===== config.mk =====
export PLATFORM = ihp-sg13g2
export DESIGN_NAME = rifl_rx_gearbox
export DESIGN_NICKNAME = d
export VERILOG_FILES = /design/src/rtl/rifl_rx_gearbox.sv
export SDC_FILE = /design/constraint.sdc
export NUM_CORES = 2
export LEC_CHECK = 0
export ABC_CLOCK_PERIOD_IN_PS = 5800
export BUFFER_PORTS_ARGS = -buffer_cell sg13g2_buf_2
export CORE_MARGIN = 17
export CORE_UTILIZATION = 57
export DETAILED_ROUTE_END_ITERATION = 16
export PLACE_DENSITY = 0.79
export SYNTH_ARGS = -nofsm -noshare
export SYNTH_HDL_FRONTEND = slang
export SYNTH_SLANG_ARGS = --single-unit
export TNS_END_PERCENT = 50

===== constraint.sdc =====
create_clock -name clk -period 5.8 [get_ports clk]
set_clock_uncertainty 0.1 [all_clocks]
set_input_delay 1.16 -clock clk [delete_from_list [all_inputs] [get_ports clk]]
set_output_delay 1.16 -clock clk [all_outputs]
set_load 0.01 [all_outputs]

===== src/rtl/rifl_rx_gearbox.sv =====
`timescale 1ns/1ps
`default_nettype none
// ============================================================================
//  Module   : rifl_rx_gearbox
//  Purpose  : Receive-side upsizer. Repacks PAYLOAD_WIDTH-bit payload beats
//             into FRAME_WIDTH-bit AXI-Stream beats, MSB-first, byte-exact,
//             with full backpressure and multi-beat end-of-packet flushing.
//  Revision : 1.0 - initial release
// ============================================================================
module rifl_rx_gearbox #(
   parameter int FRAME_WIDTH   = 256,
   parameter int PAYLOAD_WIDTH = 240
) (
   input  logic                         clk,
   input  logic                         rst_n,
   input  logic [PAYLOAD_WIDTH-1:0]     s_axis_tdata,
   input  logic [PAYLOAD_WIDTH/8-1:0]   s_axis_tkeep,
   input  logic                         s_axis_tlast,
   input  logic                         s_axis_tvalid,
   output logic                         s_axis_tready,
   output logic [FRAME_WIDTH-1:0]       m_axis_tdata,
   output logic [FRAME_WIDTH/8-1:0]     m_axis_tkeep,
   output logic                         m_axis_tlast,
   output logic                         m_axis_tvalid,
   input  logic                         m_axis_tready
);

   localparam int FWB       = FRAME_WIDTH / 8;
   localparam int PWB       = PAYLOAD_WIDTH / 8;
   localparam int ACC_BYTES = FWB + PWB;
   localparam int ACC_W     = ACC_BYTES * 8;
   localparam int CNT_W     = $clog2(ACC_BYTES + 1);
   localparam logic [CNT_W-1:0] FWB_C = CNT_W'(FWB);

   // Accumulator holds valid bytes left-justified; bytes below cnt are kept zero
   // so that new payload can simply be OR-ed in at the fill point.
   logic [ACC_W-1:0]          acc_q, acc_d;
   logic [CNT_W-1:0]          cnt_q, cnt_d;
   logic                      flush_q, flush_d;

   logic                      pop;
   logic                      push;
   logic                      cnt_full;
   logic [ACC_W-1:0]          acc_s;
   logic [CNT_W-1:0]          cnt_s;
   logic [ACC_W-1:0]          ins;
   logic [PWB-1:0]            keep_eff;
   logic [PAYLOAD_WIDTH-1:0]  data_m;
   logic [CNT_W-1:0]          keep_cnt;

   assign cnt_full      = (cnt_q >= FWB_C);
   assign m_axis_tvalid = cnt_full | flush_q;
   assign m_axis_tdata  = acc_q[ACC_W-1 -: FRAME_WIDTH];
   assign m_axis_tkeep  = cnt_full ? {FWB{1'b1}} : ~({FWB{1'b1}} >> cnt_q);
   assign m_axis_tlast  = flush_q & (cnt_q <= FWB_C);
   // Held low while reset is applied; after that, accept input unless a
   // flush is pending or the accumulator is full and the sink is stalled.
   assign s_axis_tready = rst_n & ~flush_q & (~cnt_full | m_axis_tready);

   assign pop  = m_axis_tvalid & m_axis_tready;
   assign push = s_axis_tvalid & s_axis_tready;

   // Zero the unkept bytes of the incoming beat and count the kept ones.
   always_comb begin
      keep_eff = s_axis_tlast ? s_axis_tkeep : {PWB{1'b1}};
      data_m   = '0;
      keep_cnt = '0;
      for (int i = 0; i < PWB; i++) begin
         if (keep_eff[i]) begin
            data_m[i*8 +: 8] = s_axis_tdata[i*8 +: 8];
            keep_cnt         = keep_cnt + CNT_W'(1);
         end
      end
   end

   // Next state: retire the popped beat first, then insert the pushed beat
   // right behind the remaining bytes.
   always_comb begin
      acc_s   = acc_q;
      cnt_s   = cnt_q;
      flush_d = flush_q;
      if (pop) begin
         acc_s = acc_q << FRAME_WIDTH;
         if (m_axis_tlast) begin
            cnt_s   = '0;
            flush_d = 1'b0;
         end else begin
            cnt_s = cnt_full ? (cnt_q - FWB_C) : '0;
         end
      end
      ins   = {data_m, {FRAME_WIDTH{1'b0}}} >> {cnt_s, 3'b000};
      acc_d = acc_s;
      cnt_d = cnt_s;
      if (push) begin
         acc_d = acc_s | ins;
         cnt_d = cnt_s + keep_cnt;
         if (s_axis_tlast) begin
            flush_d = 1'b1;
         end
      end
   end

   // State registers; reset discards any partially assembled data.
   always_ff @(posedge clk) begin
      if (!rst_n) begin
         acc_q   <= '0;
         cnt_q   <= '0;
         flush_q <= 1'b0;
      end else begin
         acc_q   <= acc_d;
         cnt_q   <= cnt_d;
         flush_q <= flush_d;
      end
   end

endmodule
`default_nettype wire

==> results.md <==
* Post-synth top area cell: dfrbpq_1
* Initial antenna violation count at 0
* Largest cells by area after synthesis: dfrbpq_1, mux2_1, buf_1
* Main synth FF type: dfrbpq_1
* Core Rows at 92
* I/O Buffers at 565
* #FFs+latches synth at 503
* CTS buffer count at 80
* Crit path max fanout at 8
* Leakage power total at 3040 nW
* Min Tclk post-route at 5.33 ns
* Area delta synth->final at 14.2%
* R2r setup slk at 2.09 ns
* CP Data Arrival Time at 5.44 ns
* Final max-slew violation count at 0
* Chip height at 387 microns
* YS warnings at 1
* Synth top area share at 34.7%
* Global Route Usage Sum at 20.7%
* Vias post-DR at 43200
* Post-DP HPWL at 212000 microns
* Remaining DRCs at 0
* Clock root buffer: buf_16
* # resized after CTS at 0
* Worst-skew pair later-pin latency at 0.35 ns
* F_max at 188 MHz
* Max incr delay on CP at 0.37 ns
* Worst-Margin Slew at 1.10 ns
* Setup_tns at 0 ns
* Pwr dens at 180 nW/um^2
* Status: finished, violations left
* XOR/XNOR Fraction of Synth Area at 1.69%
* Drt wl/cell at 41.5 microns
* Critical path data required time at 5.91 ns
* Hold WC Path Type: reg -> reg
* Crit path launch type: input port
* Antenna diodes at 0
* Footprint of the multi-input gates at 39300 sq um
* Global-route wire length before repair at 340000 microns
* Synthesized instance count at 5137
* Slew HR at 56.1%
* DR pass1 iterations at 5
* Starting Density at 57.9%
* Number of DRC markers in iteration 0 at 5422
* Filler cells at 6302
* Core region area at 123000 sq um
* Cells along the critical path: buf_2 -> xnor2_1 -> xnor2_1 -> xnor2_1 -> xnor2_1 -> a22oi_1 -> o21ai_1 -> nand4_1 -> xnor2_1 -> xnor2_1 -> xnor2_1 -> mux2_1 -> o21ai_1 -> a21o_1 -> o21ai_1 -> a221oi_1 -> a221oi_1 -> a221oi_1 -> mux2_1
* Yosys cell types at 38
* Violated checks: max-fanout violations
* Hold Fails Final Rpt at 0
* Setup Buffers After CTS at 0
* Ports at 566
* Most common cell after layout, fill and taps aside: o21ai_1
* Tot Pwr at 14.7 mW
* Mean post-synth cell area at 13.8 sq um
* CP delay by family, top: XOR/XNOR gates
* Vias in the first global route at 40000
* Seq/Total Area, Yosys at 34.7%
* Max VDD drop at 6.60 mV
* Mux share of post-synthesis cell area at 14.4%
* Clock Path Buffers at 3
* Largest net degree at the start of global routing at 17
* RSZ-0062 raised after global routing: false
* Post-synthesis simple-gate area fraction at 20.3%
* Largest family of logic cells by synthesized area: simple AND/OR/NAND/NOR gates
* Final ANT Viol Nets at 0
* CTS sink cnt at 503
* Gr ovfl total at 0
* Most frequent CP cell: xnor2_1
* Clock transition at path regs at 0.03 ns
* GPL Wtd Cong at 0.769
* Final period util at 91.9%
* Most frequent cells in the layout: o21ai_1, buf_2, nand2_1, buf_1, mux2_1
* WP buf/inv at 1
* FF+latch area at 24600 sq um
* Routed vias/inst at 7.20
* N_taps at 0
* Final setup fails at 0
* CTS tree: done
* Complex-gate fraction of the synthesized area at 18.9%
* Synthesized area at 71100 sq um
* Crit Path Category: in -> reg
* DIE AREA at 150000 sq um
* Layout cell share with drive strength beyond 1 at 11.1%
* Die Wd at 387 microns
* H-tree Lvls at 4
* Fin nets at 6278
* Max_cap viols at 0
* Max-fanout violation count at 1
* Worst path slowest cell: a221oi_1
* Crit. End Element: register
* Hold_buf cts at 0
* Final WL at 249000 microns
[path summary, 6_finish.rpt]
check,startpoint,endpoint,cells after the start
setup / recovery,s_axis_tkeep[7],cnt_q[4],19
hold / removal,acc_q[2],acc_q[2],1
setup reg to reg,cnt_q[5],acc_q[261],15
hold reg to reg,acc_q[2],acc_q[2],1
[logic make-up after synthesis]
family                 after synthesis
other                                1
XOR/XNOR                            83
AND/OR/NAND/NOR                   1755
buffers and inverters              961
multiplexers                       550
AO/OA/AOI/OAI                     1284
flip-flops                         503
[report_power, final]
| part | total (mW) | switching, mW | internal [mW] |
|---|---|---|---|
| combinational | 6.06 | 3.96 | 2.10 |
| sequential | 5.47 | 0.200 | 5.27 |
| clock | 3.12 | 1.09 | 2.03 |
[per-stage QoR]
stage | setup WS (ns) | cell area [sq um] | hold WS (ns) | instances | utilization [%]
2_1_floorplan | 1.33 | 74700 | 0.153 | 5639 | -
3_3_place_gp | 0.453 | 77500 | 0.163 | 5921 | 63.2
3_5_place_dp | 0.270 | 77500 | 0.165 | 5921 | 63.2
4_1_cts | 0.626 | 81200 | 0.171 | 6003 | 66.2
5_1_grt | 0.210 | 81200 | 0.181 | 6003 | 66.2
6_report | 0.468 | 81200 | 0.170 | 6003 | 66.2
[routing by layer]
| layer | global-route usage (%) | wire length (microns) | part of all wire [%] | up-vias |
|---|---|---|---|---|
| Metal2 | 42.6 | 93600 | 38 | 19800 |
| Metal1 | - | - | - | 19100 |
| Metal5 | 1.19 | 6660 | 2.7 | - |
| Metal3 | 34.5 | 112000 | 45 | 3707 |
| Metal4 | 5.48 | 36700 | 15 | 555 |
[layout make-up]
class                   count  share of cell area [%]
flip-flops and latches    503                    30.3
tie cells                 503                    4.50
multi-input cells        3672                    48.4
clock inverters             1                 0.00670
clock buffers              81                    4.52
inverters                 118                   0.791
repair buffers           1125                    11.4
[registers in the layout, summed over array words and instances, names as in the netlist]
name,flops
acc_q,496
flush_q,1
cnt_q,6
[synthesized netlist by cell type, types with 2 or more instances]
| cell type | count |
|---|---|
| a21oi_1 | 255 |
| a21oi_2 | 2 |
| buf_16 | 2 |
| a21o_1 | 28 |
| nor4_1 | 15 |
| nor3_1 | 27 |
| mux4_1 | 14 |
| o21ai_1 | 574 |
| and3_1 | 12 |
| buf_2 | 24 |
| or4_1 | 6 |
| or3_1 | 6 |
| and2_1 | 392 |
| nand2_1 | 563 |
| xor2_1 | 16 |
| nand3b_1 | 6 |
| a221oi_1 | 253 |
| dfrbpq_1 | 503 |
| buf_1 | 798 |
| buf_4 | 9 |
| or2_1 | 32 |
| buf_8 | 10 |
| nor2_1 | 406 |
| nor4_2 | 2 |
| inv_1 | 118 |
| mux2_1 | 536 |
| nand3_1 | 122 |
| nand2b_1 | 127 |
| a22oi_1 | 171 |
| nor2b_1 | 8 |
| nand4_1 | 22 |
| xnor2_1 | 67 |
| and4_1 | 6 |
Power figures use the tool's default switching activity.
